File: config.mk
export PLATFORM = asap7
export DESIGN_NAME = traffic_signal_timed_ctrl
export DESIGN_NICKNAME = d
export VERILOG_FILES = /design/src/rtl/traffic_pkg.sv /design/src/rtl/phase_timer.sv /design/src/rtl/traffic_signal_timed_ctrl.sv
export SDC_FILE = /design/constraint.sdc
export NUM_CORES = 1
export LEC_CHECK = 0
export BUFFER_PORTS_ARGS = -buffer_cell BUFx3_ASAP7_75t_R
export CORE_MARGIN = 2.5
export CORE_UTILIZATION = 40
export CORNER = BC
export CTS_CLUSTER_SIZE = 20
export DETAILED_ROUTE_END_ITERATION = 6
export PLACE_DENSITY = 0.71
export SLEW_MARGIN = 20
export SYNTH_ARGS = -nofsm -noshare
export SYNTH_HDL_FRONTEND = slang
export SYNTH_HIERARCHICAL = 1
export SYNTH_MINIMUM_KEEP_SIZE = 0
export SYNTH_SLANG_ARGS = --single-unit
export TNS_END_PERCENT = 5
File: constraint.sdc
# times in ps, capacitances in fF
create_clock -name clk -period 310 [get_ports clk]
set_input_delay 31 -clock clk [delete_from_list [all_inputs] [get_ports clk]]
set_output_delay 31 -clock clk [all_outputs]
set_load 2 [all_outputs]
File: src/rtl/traffic_pkg.sv
// rtl/traffic_pkg.sv - lamp encodings, state encodings and phase duration lookup
package traffic_pkg;

    localparam logic [1:0] RED    = 2'b00;
    localparam logic [1:0] YELLOW = 2'b01;
    localparam logic [1:0] GREEN  = 2'b10;

    typedef enum logic [2:0] {
        S0_HWY_GREEN       = 3'd0,
        S1_HWY_YELLOW      = 3'd1,
        S2_ALLRED_TO_CNTRY = 3'd2,
        S3_CNTRY_GREEN     = 3'd3,
        S4_CNTRY_YELLOW    = 3'd4,
        S5_ALLRED_TO_HWY   = 3'd5
    } state_t;

    // Length in cycles of the phase spent in state s; undefined encodings
    // fall back to the highway green, which is where they recover to.
    function automatic int unsigned phase_duration(
        input state_t      s,
        input int unsigned y2r,
        input int unsigned r2g,
        input int unsigned hwy_min,
        input int unsigned cntry_max
    );
        case (s)
            S0_HWY_GREEN:       return hwy_min;
            S1_HWY_YELLOW:      return y2r;
            S2_ALLRED_TO_CNTRY: return r2g;
            S3_CNTRY_GREEN:     return cntry_max;
            S4_CNTRY_YELLOW:    return y2r;
            S5_ALLRED_TO_HWY:   return r2g;
            default:            return hwy_min;
        endcase
    endfunction

endpackage

File: src/rtl/phase_timer.sv
// rtl/phase_timer.sv - loadable saturating down-counter shared by all phases
module phase_timer #(
    parameter int              CNT_W   = 8,
    parameter logic [CNT_W-1:0] RST_VAL = '0
) (
    input  logic             clk,
    input  logic             clear,
    input  logic             load,
    input  logic [CNT_W-1:0] load_val,
    output logic [CNT_W-1:0] cnt,
    output logic             zero
);

    // Load on phase entry, otherwise count down and hold at zero
    always_ff @(posedge clk or posedge clear) begin
        if (clear) begin
            cnt <= RST_VAL;
        end else if (load) begin
            cnt <= load_val;
        end else if (cnt != '0) begin
            cnt <= cnt - 1'b1;
        end
    end

    assign zero = (cnt == '0);

endmodule

File: src/rtl/traffic_signal_timed_ctrl.sv
// rtl/traffic_signal_timed_ctrl.sv - timed highway/country junction signal controller
module traffic_signal_timed_ctrl
    import traffic_pkg::*;
#(
    parameter int CNT_W           = 8,
    parameter int Y2R_DLY         = 3,
    parameter int R2G_DLY         = 2,
    parameter int HWY_MIN_GREEN   = 10,
    parameter int CNTRY_MAX_GREEN = 20
) (
    input  logic       clk,
    input  logic       clear,
    input  logic       x,
    input  logic       emerg,
    output logic [1:0] hwy,
    output logic [1:0] cntry,
    output logic [2:0] state_o
);

    // A duration of N is loaded as N-1, so N may reach 2^CNT_W
    localparam longint MAX_DUR = longint'(1) << CNT_W;

    if (Y2R_DLY < 1 || longint'(Y2R_DLY) > MAX_DUR) begin : g_bad_y2r
        $error("Y2R_DLY out of range");
    end
    if (R2G_DLY < 1 || longint'(R2G_DLY) > MAX_DUR) begin : g_bad_r2g
        $error("R2G_DLY out of range");
    end
    if (HWY_MIN_GREEN < 1 || longint'(HWY_MIN_GREEN) > MAX_DUR) begin : g_bad_hmin
        $error("HWY_MIN_GREEN out of range");
    end
    if (CNTRY_MAX_GREEN < 1 || longint'(CNTRY_MAX_GREEN) > MAX_DUR) begin : g_bad_cmax
        $error("CNTRY_MAX_GREEN out of range");
    end

    localparam logic [CNT_W-1:0] HMIN_RST = CNT_W'(HWY_MIN_GREEN - 1);

    state_t           state;
    state_t           state_next;
    logic             req;
    logic             tmr_load;
    logic [CNT_W-1:0] tmr_load_val;
    logic [CNT_W-1:0] tmr_cnt;
    logic             tmr_zero;
    logic [31:0]      next_dur;

    phase_timer #(
        .CNT_W   (CNT_W),
        .RST_VAL (HMIN_RST)
    ) u_timer (
        .clk      (clk),
        .clear    (clear),
        .load     (tmr_load),
        .load_val (tmr_load_val),
        .cnt      (tmr_cnt),
        .zero     (tmr_zero)
    );

    // State register
    always_ff @(posedge clk or posedge clear) begin
        if (clear) begin
            state <= S0_HWY_GREEN;
        end else begin
            state <= state_next;
        end
    end

    // Country request latch: remembers a car seen during highway green until yellow starts
    always_ff @(posedge clk or posedge clear) begin
        if (clear) begin
            req <= 1'b0;
        end else if (state == S0_HWY_GREEN) begin
            if (state_next == S1_HWY_YELLOW) begin
                req <= 1'b0;
            end else if (x) begin
                req <= 1'b1;
            end
        end
    end

    // Next-state logic; yellows and the all-red back to highway ignore emerg
    always_comb begin
        state_next = state;
        case (state)
            S0_HWY_GREEN: begin
                if (tmr_zero && (req || x) && !emerg) state_next = S1_HWY_YELLOW;
            end
            S1_HWY_YELLOW: begin
                if (tmr_zero) state_next = S2_ALLRED_TO_CNTRY;
            end
            S2_ALLRED_TO_CNTRY: begin
                if (emerg)         state_next = S0_HWY_GREEN;
                else if (tmr_zero) state_next = S3_CNTRY_GREEN;
            end
            S3_CNTRY_GREEN: begin
                if (emerg || !x || tmr_zero) state_next = S4_CNTRY_YELLOW;
            end
            S4_CNTRY_YELLOW: begin
                if (tmr_zero) state_next = S5_ALLRED_TO_HWY;
            end
            S5_ALLRED_TO_HWY: begin
                if (tmr_zero) state_next = S0_HWY_GREEN;
            end
            default: state_next = S0_HWY_GREEN;
        endcase
    end

    // Reload the shared timer with the new phase length on every state change
    always_comb begin
        next_dur     = phase_duration(state_next, Y2R_DLY, R2G_DLY,
                                      HWY_MIN_GREEN, CNTRY_MAX_GREEN);
        tmr_load     = (state_next != state);
        tmr_load_val = CNT_W'(next_dur - 32'd1);
    end

    // Lamp decode from the state register only
    always_comb begin
        hwy   = RED;
        cntry = RED;
        case (state)
            S0_HWY_GREEN:    hwy   = GREEN;
            S1_HWY_YELLOW:   hwy   = YELLOW;
            S3_CNTRY_GREEN:  cntry = GREEN;
            S4_CNTRY_YELLOW: cntry = YELLOW;
            default: begin
                hwy   = RED;
                cntry = RED;
            end
        endcase
    end

    assign state_o = state;

    // The timer never holds more than the remaining length of the current phase
    a_timer_in_phase: assert property (@(posedge clk) disable iff (clear)
        32'(tmr_cnt) < phase_duration(state, Y2R_DLY, R2G_DLY,
                                      HWY_MIN_GREEN, CNTRY_MAX_GREEN));

endmodule

# After elaboration in Yosys (flattened, before gate mapping)
# Index checks and enable logic that the tools add are counted.
# word_totals
regBits	12
wordCells	46
input_bits	4
output_inout_bits	7
# op_classes
add_sub_neg	2
n_mux	15
n_reduce_logical	15
eq_ne	11
# ops
operator	count
two-way mux 3 bit	7
one-hot mux 3 bit (6 select lines)	1
two-way mux 8 bit	2
subtractor 8 x 1 -> 8 bit (second input constant)	2
one-hot mux 5 bit (3 select lines)	1
== test 3 x 2 -> 1 bit (second input constant)	4
== test 3 bit (second input constant)	4
logical NOT 8 bit	1
one-hot mux 2 bit (2 select lines)	2
nonzero test 8 bit	1
== test 3 x 1 -> 1 bit (second input constant)	2
nonzero test 2 bit	2
OR reduction 2 bit	2
logical NOT 3 bit	1
logical OR 1 bit	3
!= test 3 bit	1
logical AND 1 bit	2
logical NOT 1 bit	2
two-way mux 1 bit	2
AND reduction 2 bit	1

# Depth between registers and ports, before layout
# Gate-level depths: netlist of run 1.
# depth
word_depth	10
mapped_depth	14

# Hierarchy
# Netlist of run 1, hierarchy kept.
# modules_own_cells
mod	cells_each	instances	area_per_inst_um2	seq_area_each_um2
phase_timer	56	1	7.654	3.033
traffic_signal_timed_ctrl	53	1	6.080	1.516

# Worst setup path after synthesis of run 1
# Ideal clock, no wire load.
# synth_path
path_kind	register to register
start	reg u_timer.cnt[1]
end	reg u_timer.cnt[6]
t_required_ps	295.2
setup_ps	14.8
synth_period_minus_slack_ps	303.2
slack_ps	6.8
n_path_buf	2
stages_incl_launch_ff	13
arrival_time_ps	288.4
cell_sequence	DFFASRHQNx1 > AND4x1 > BUFx6f > NAND2x1 > INVx1 > OA211x2 > OAI21x1 > AND2x4 > AOI21x1 > BUFx6f > INVx1 > AND5x1 > AO221x2
# synth_lines
item	line_no	source
from (decl)	phase_timer.sv:10	output logic [CNT_W-1:0] cnt,
from (signal assigned)	phase_timer.sv:19	cnt <= load_val;
from (signal assigned)	phase_timer.sv:21	cnt <= cnt - 1'b1;
logical NOT 8 bit *	phase_timer.sv:25	assign zero = (cnt == '0);
net tmr_zero	traffic_signal_timed_ctrl.sv:44	logic tmr_zero;
logical AND 1 bit (2 in a row)	traffic_signal_timed_ctrl.sv:86	if (tmr_zero && (req || x) && !emerg) state_next = S1_HWY_YELLOW;
two-way mux 3 bit	traffic_signal_timed_ctrl.sv:86	
one-hot mux 3 bit (6 select lines) *	traffic_signal_timed_ctrl.sv:84	case (state)
!= test 3 bit *	traffic_signal_timed_ctrl.sv:112	tmr_load = (state_next != state);
net tmr_load	traffic_signal_timed_ctrl.sv:41	logic tmr_load;
two-way mux 8 bit or nonzero test 2 bit (tied branches)	--	
# Mark *: on every way through the listed nets, which the timed path passes. The rest lies on a longest branch. The select of a mux whose other input is x is not followed.
# A chain may end at the register's enable or synchronous reset.

# Worst setup path in the final report of run 1
# layout_path
start	reg u_timer.cnt[4]
end	reg u_timer.cnt[6]
# Same word-level chain as after synthesis.

==> metrics.yaml, run 1 <==
cp-start-kind: "flop"
first_iter_violations: 13
setup_viol: 0
grt_setup_unrepaired: "no"
coreArea_um2: 31.2
dp_hpwl_um: 201
finalMaxSlewViolations: 0
pin_count: 11
die_area_um2: 117
die_height_um: 10.8
grt_pass1_wl_um: 418
route.m4.wl_um: 28
wl_m2_um: 83
pwr-share-clk: 0.122
ir_drop_mv: 10.6
stdcell_count: 171
max_cap_violations: 0
finish.utilization: 0.521
fmax_mhz: 3580
layout_commonest_cell: "INVx1"
p_int_uw: 228
reg2reg_depth: 11
layout_setup_ws_ps: 30.5
dr.pass1.iters: 2
hold_viol_final: 0
cts_tree: "done"
critical_path_class: "flop to flop"
drtAntennaViolNets: 0
skew_ps: 1.79
gr-total-overflow: 0
ctsLongestPathBuffers: 2
fin_crit_sh: 0.901
fin_tns_setup_ps: 0
final_cell_mix: "INVx1, BUFx3, DFFASRHQNx1, TIEHIx1, AOI21x1"
drive_above_1_share: 0.344
holdWs_ps: 11.2
rows: 20
die_width_um: 10.8
drc_errors: 0
routedWlPerCell_um: 1.40
path_clk_slew_ps: 17
wl_um: 240
power.leakage_nw: 8.61
clock_sinks: 12
wl_m3_um: 121
ctsResizeCount: 0
diodes: 0
cts_max_level: 1
post-cts-setup-buffers: 0
min_period_ps: 279
power.density_mw_per_mm2: 23700
p_comb_frac: 0.561
root_buffer: "BUFx2"
stdcell_area_um2: 16.2
area_growth_pct: 19.8
first_global_vias: 930
place_congestion: 0.485
vias_per_cell: 5.56
status: "finished, final reports clean"
numCtsBuffers: 3
placed_cell_area_um2: 15.8
fin_nets: 136
yosysWarnings: 33
worstReg2RegEnd: "u_timer/cnt[6]"
clk_latency_ps: 30
swShare: 0.406
timing.rr.start: "u_timer/cnt[4]"
grt_max_degree: 12
post-place-ws_ps: 33.6
cp.required_ps: 327
port-buffer-count: 10
path_max_fanout: 8
worst_pin_slew_ps: 74.7
seq_area_um2: 4.55
cp_data_arrival_time_ps: 296
r2r_setup_slack_ps: 31
fillCellCount: 178
vias: 950
start_util: 0.435
holdBufCountCts: 1
cp-end-kind: "flop"
p_sw_uw: 156
avgSynthCellArea_um2: 0.129
power_uw: 385
max_slew_margin: 0.767
hold_path_class: "primary input to async pin"
dp_cells: 166
grt.total_usage: 0.0277
syn_inst: 105
seq_power_share: 0.317
multi_input_area_um2: 7.07
synth.cell_area_um2: 13.6
==> worst max-delay path, stage by stage (launching register included) <==
cell	delay, ps
DFFASRHQNx1	56
AND4x1	31
NAND2x1	12
INVx1	23
NOR2x1	15
AO21x2	23
NAND2x2	13
AND2x4	18
AOI21x1	10
INVx1	15
AND5x1	31
AO221x2	17
==> state kept, by name, summed over array words and instances, names as in the netlist <==
signal,flops
req,1
state_o,3
u_timer/cnt,8
==> metal layers <==
metal,up-vias,part of all wire,global-route usage
M1,388,-,-
M2,518,0.35,0.0530
M3,38,0.50,0.0543
M4,6,0.12,0.0173
M5,0,0.021,0.0108
M6,0,0,0
M7,-,0,0
==> worst max path at each step <==
stage | start | endpoint | slack (ps) | cells after the start
6_report | u_timer/cnt[4] | u_timer/cnt[6] | 31 | 11
5_1_grt | u_timer/cnt[4] | u_timer/cnt[6] | 23 | 11
4_1_cts | u_timer/cnt[4] | u_timer/cnt[6] | 31 | 11
3_5_place_dp | u_timer/cnt[1] | u_timer/cnt[6] | 34 | 10
3_3_place_gp | u_timer/cnt[1] | u_timer/cnt[6] | 38 | 10
2_1_floorplan | u_timer/cnt[1] | u_timer/cnt[6] | 10 | 12
==> area by class of cell <==
cell class                 count  share of cell area
clock buffer                   4              0.0242
multi-input combinational     62               0.435
timing repair buffer          15              0.0799
inverter                      22              0.0655
sequential                    12               0.280
tie                           16              0.0431
tap                           40              0.0718
==> power by group through the flow <==
stage	logic, mW	clock network [mW]	registers [mW]
after detailed placement	0.216	0	0.124
final	0.216	0.0468	0.122
after global placement	0.214	0	0.123
after floorplan	0.206	0	0.114
after CTS	0.217	0.0475	0.122
after global routing	0.226	0.0499	0.124
Note: power is estimated with default switching activity, not from simulation.
==> run 2: changes to the inputs <==
CORE_UTILIZATION = 50   (was 40)
PLACE_DENSITY = 0.83   (was 0.71)
==> run 2 against run 1 <==
  * Sequential cell count is the same
  * Die area shrank 11%
  * Combinational power is essentially flat
  * Routed wire length grew 0.83%
  * Largest cell class unchanged
  * Cell area shrank 0.72%
  * First-iteration DRC count grew 85%
  * Core utilization grew 13 points
  * Power grew 0.38%
  * Cell count shrank 2.3%
  * Clock skew grew 0.46 ps
  * Register-to-register slack is essentially flat
  * Non-clock buffer count is the same
==> metrics.yaml, run 2 (synthesized netlist as in run 1, its figures left out) <==
holdWs_ps: 10.1  # -1.15 ps
pin_count: 11  # unchanged
wl_um: 242  # +0.83%
seq_power_share: 0.317  # about the same
p_comb_frac: 0.557  # -0.004
path_clk_slew_ps: 19  # +2 ps
root_buffer: "BUFx2"
grt_max_degree: 12  # unchanged
ctsResizeCount: 0  # unchanged
cp-end-kind: "flop"
post-cts-setup-buffers: 0  # unchanged
drive_above_1_share: 0.344  # unchanged
max_cap_violations: 0  # unchanged
clk_latency_ps: 31  # about the same
stdcell_count: 167  # -2.3%
worst_pin_slew_ps: 72.4  # -2.32 ps
placed_cell_area_um2: 15.7  # -0.74%
die_area_um2: 104  # -11%
dp_cells: 162  # -2.4%
r2r_setup_slack_ps: 30  # about the same
grt_pass1_wl_um: 390  # -6.7%
cp.required_ps: 328  # about the same
skew_ps: 2.25  # +0.462 ps
power.leakage_nw: 8.61  # unchanged
largest_register_ff_count: 8  # unchanged
critical_path_class: "flop to flop"
setup_viol: 0  # unchanged
routedWlPerCell_um: 1.45  # +3.2%
drtAntennaViolNets: 0  # unchanged
fmax_mhz: 3570  # -0.32%
p_sw_uw: 158  # +1.0%
first_iter_violations: 24  # +11
fin_crit_sh: 0.904  # +0.00290
drc_errors: 0  # unchanged
timing.rr.start: "u_timer/cnt[1]"
place_congestion: 0.505  # +4.0%
dr.pass1.iters: 2  # unchanged
grt_setup_unrepaired: "no"
die_height_um: 10.2  # -5.7%
port-buffer-count: 10  # unchanged
route.m4.wl_um: 28  # unchanged
die_width_um: 10.2  # -5.7%
holdBufCountCts: 1  # unchanged
cts_tree: "done"
status: "finished, final reports clean"
clock_sinks: 12  # unchanged
first_global_vias: 886  # -4.7%
ctsLongestPathBuffers: 2  # unchanged
area_growth_pct: 18.9
final_cell_mix: "INVx1, BUFx3, DFFASRHQNx1, TIEHIx1, AOI21x1"
wl_m3_um: 121  # unchanged
min_period_ps: 280  # +0.898 ps
layout_commonest_cell: "INVx1"
numCtsBuffers: 3  # unchanged
gr-total-overflow: 0  # unchanged
cts_max_level: 1  # unchanged
p_int_uw: 228  # about the same
cp-start-kind: "flop"
stdcell_area_um2: 16.1  # -0.72%
cp_data_arrival_time_ps: 299  # +2 ps
swShare: 0.409  # +0.00261
vias_per_cell: 5.99  # +7.9%
ir_drop_mv: 9.47  # -11%
dp_hpwl_um: 197  # -2.2%
grt.total_usage: 0.0283  # +0.000578
power.density_mw_per_mm2: 23900  # +1.1%
max_slew_margin: 0.774  # +0.00726
path_max_fanout: 8  # unchanged
top_layer: "M5"
fin_tns_setup_ps: 0  # unchanged
pwr-share-clk: 0.126  # +0.004
wl_m2_um: 81  # -2.4%
finalMaxSlewViolations: 0  # unchanged
vias: 1001  # +5.4%
power_uw: 386  # +0.38%
regMostFlops: "u_timer/cnt"
hold_viol_final: 0  # unchanged
setup.worst_path.start: "u_timer/cnt[1]"
diodes: 0  # unchanged
coreArea_um2: 24.9  # -20%
hold_path_class: "primary input to async pin"
start_util: 0.544  # +0.109
fin_nets: 136  # unchanged
rows: 18  # -10%
-- run 2: worst paths after layout --
path	depth (start not counted)	to
max	10	u_timer/cnt[6]
min	3	state_o[2]
max reg2reg	10	u_timer/cnt[6]
min reg2reg	3	req
max in group asynchronous	3	u_timer/cnt[0]
min in group clk	3	req
-- run 2: layout make-up --
type	instances	area, um2
clock buffer	4	0.394
tie	16	0.700
timing repair buffer	15	1.30
sequential	12	4.55
fill	129	8.81
multi-input combinational	62	7.07
inverter	22	1.06
tap	36	1.05
-- run 2: per-stage QoR --
step	worst slack (ps)	utilization
after floorplan	9.75	-
after global placement	38.7	0.628
after detailed placement	35.6	0.628
after CTS	32.1	0.647
after global routing	22.8	0.647
final	29.6	0.647
-- run 2: layer usage --
layer  vias to the layer above  global-route usage
M7                           -                   0
M6                           0                   0
M5                           0             0.00921
M4                           9              0.0146
M3                          68              0.0562
M2                         536              0.0574
M1                         388                   -
-- run 2: critical path, cell delays in order, from the launching register on --
cell and delay, ps:
DFFASRHQNx1 56, AND4x1 23, NAND2x1 15, INVx1 23, OA211x2 41, OAI21x1 15
AND2x4 20, AOI21x1 10, INVx1 15, AND5x1 31, AO221x2 17
-- run 2: power by group through the flow --
stage,Clock (mW),Combinational [mW],Sequential (mW)
floorplan,0,0.206,0.114
global placement,0,0.213,0.122
detailed placement,0,0.214,0.124
CTS,0.0493,0.215,0.122
global route,0.0507,0.223,0.124
finish,0.0487,0.215,0.122
==> run 3: changes to the inputs <==
CORE_ASPECT_RATIO = 1.25   (was not set)
==> run 3 against run 2 <==
  * Power is 0.35% lower
  * Combinational power hardly changed
  * Worst setup slack better by 1.4 ps
  * Non-clock buffer count stayed put
  * Register-to-register slack hardly changed
  * First-iteration DRC count is 46% higher
==> metrics.yaml, run 3 (synthesized netlist as in run 1, its figures left out) <==
status: "finished, final reports clean"
wl_um: 244  # +0.83%
vias_per_cell: 5.70  # -5.0%
min_period_ps: 279  # -1.37 ps
die_area_um2: 104  # +0.30%
power.density_mw_per_mm2: 23700  # -1.1%
path_max_fanout: 8  # unchanged
fmax_mhz: 3580  # +0.49%
setup.worst_path.start: "u_timer/cnt[6]"
power.leakage_nw: 8.61  # unchanged
ctsLongestPathBuffers: 2  # unchanged
numCtsBuffers: 3  # unchanged
grt.total_usage: 0.0301  # +0.00182
post-place-ws_ps: 34.7  # -0.964 ps
cts_tree: "done"
grt_max_degree: 12  # unchanged
fin_nets: 136  # unchanged
port-buffer-count: 10  # unchanged
hold_path_class: "primary input to async pin"
timing.rr.start: "u_timer/cnt[6]"
stdcell_count: 171  # +2.4%
drc_errors: 0  # unchanged
final_cell_mix: "INVx1, BUFx3, DFFASRHQNx1, TIEHIx1, AOI21x1"
area_growth_pct: 19.8
fin_crit_sh: 0.900  # -0.00443
cp-end-kind: "flop"
dp_cells: 166  # +2.5%
finish.utilization: 0.655  # +0.00851
fillCellCount: 129  # unchanged
routedWlPerCell_um: 1.43  # -1.5%
critical_path_class: "flop to flop"
clock_sinks: 12  # unchanged
vias: 974  # -2.7%
pin_count: 11  # unchanged
coreArea_um2: 24.8  # -0.58%
first_global_vias: 923  # +4.2%
drtAntennaViolNets: 0  # unchanged
worstReg2RegEnd: "u_timer/cnt[6]"
worst_pin_slew_ps: 73.3  # +0.952 ps
die_width_um: 9.66  # -5.4%
cp_data_arrival_time_ps: 298  # about the same
drive_above_1_share: 0.344  # unchanged
clk_latency_ps: 31  # about the same
grt_setup_unrepaired: "no"
largest_register_ff_count: 8  # unchanged
gr-total-overflow: 0  # unchanged
finalMaxSlewViolations: 0  # unchanged
regMostFlops: "u_timer/cnt"
power_uw: 385  # -0.35%
rows: 20  # +2
max_cap_violations: 0  # unchanged
r2r_setup_slack_ps: 31  # about the same
layout_setup_ws_ps: 31.0  # +1.37 ps
cts_max_level: 1  # unchanged
root_buffer: "BUFx2"
holdWs_ps: 10.6  # +0.506 ps
place_congestion: 0.526  # +4.3%
setup_viol: 0  # unchanged
path_clk_slew_ps: 18  # -2 ps
dp_hpwl_um: 207  # +5.0%
die_height_um: 10.8  # +6.0%
max_slew_margin: 0.771  # -0.00297
start_util: 0.547  # +0.00320
fin_tns_setup_ps: 0  # unchanged
reg2reg_depth: 10  # unchanged
first_iter_violations: 35  # +46%
placed_cell_area_um2: 15.8  # +0.75%
layout_commonest_cell: "INVx1"
hold_viol_final: 0  # unchanged
ir_drop_mv: 8.33  # -12%
diodes: 0  # unchanged
stdcell_area_um2: 16.2  # +0.72%
cp-start-kind: "flop"
skew_ps: 2.36  # +0.112 ps
grt_pass1_wl_um: 403  # +3.3%
cp.required_ps: 329  # about the same
dr.pass1.iters: 3  # +1
==> run 3: cell counts in the layout (fill, tap and decap cells not counted) <==
No cell type changed its count.
==> run 3: worst max path at each step <==
stage | endpoint | slack [ps] | cells past startpoint
3_3_place_gp | u_timer/cnt[6] | 38 | 11
4_1_cts | u_timer/cnt[6] | 32 | 10
2_1_floorplan | u_timer/cnt[6] | 10 | 12
3_5_place_dp | u_timer/cnt[6] | 35 | 10
6_report | u_timer/cnt[6] | 31 | 10
5_1_grt | u_timer/cnt[6] | 22 | 10
==> run 3: final cells by class <==
cell class              instances  area (um2)  share of cell area
repair buffers                 15        1.30              0.0799
well taps                      40        1.17              0.0718
inverters                      22        1.06              0.0655
clock buffers                   4       0.394              0.0242
multi-input cells              62        7.07               0.435
flip-flops and latches         12        4.55               0.280
tie cells                      16       0.700              0.0431
==> run 3: metal layers <==
metal	routed length [um]	global-route usage	up-vias
M4	29	0.0212	12
M7	0	0	-
M6	0	0	0
M2	70	0.0504	524
M5	10	0.00960	0
M1	-	-	388
M3	132	0.0651	50
==> run 3: where the power goes <==
part | switching [mW] | internal, mW | leakage (nW)
clock network | 0.0197 | 0.0274 | 0.283
registers | 0.0335 | 0.0882 | 1.37
logic | 0.103 | 0.113 | 6.95
==> run 3: worst max-delay path: stages (launching register included) <==
cell and delay, ps:
DFFASRHQNx1 56, AND4x1 25, NAND2x1 14, INVx1 22, OA211x2 41, OAI21x1 16
AND2x4 20, AOI21x1 10, INVx1 15, AND5x1 31, AO221x2 17
==> run 3: timing repair <==
item                      in CTS  in global routing
resized for setup              0                  0
hold buffers                   1                  0
hold endpoints to repair       4                  0
setup buffers                  0                  0
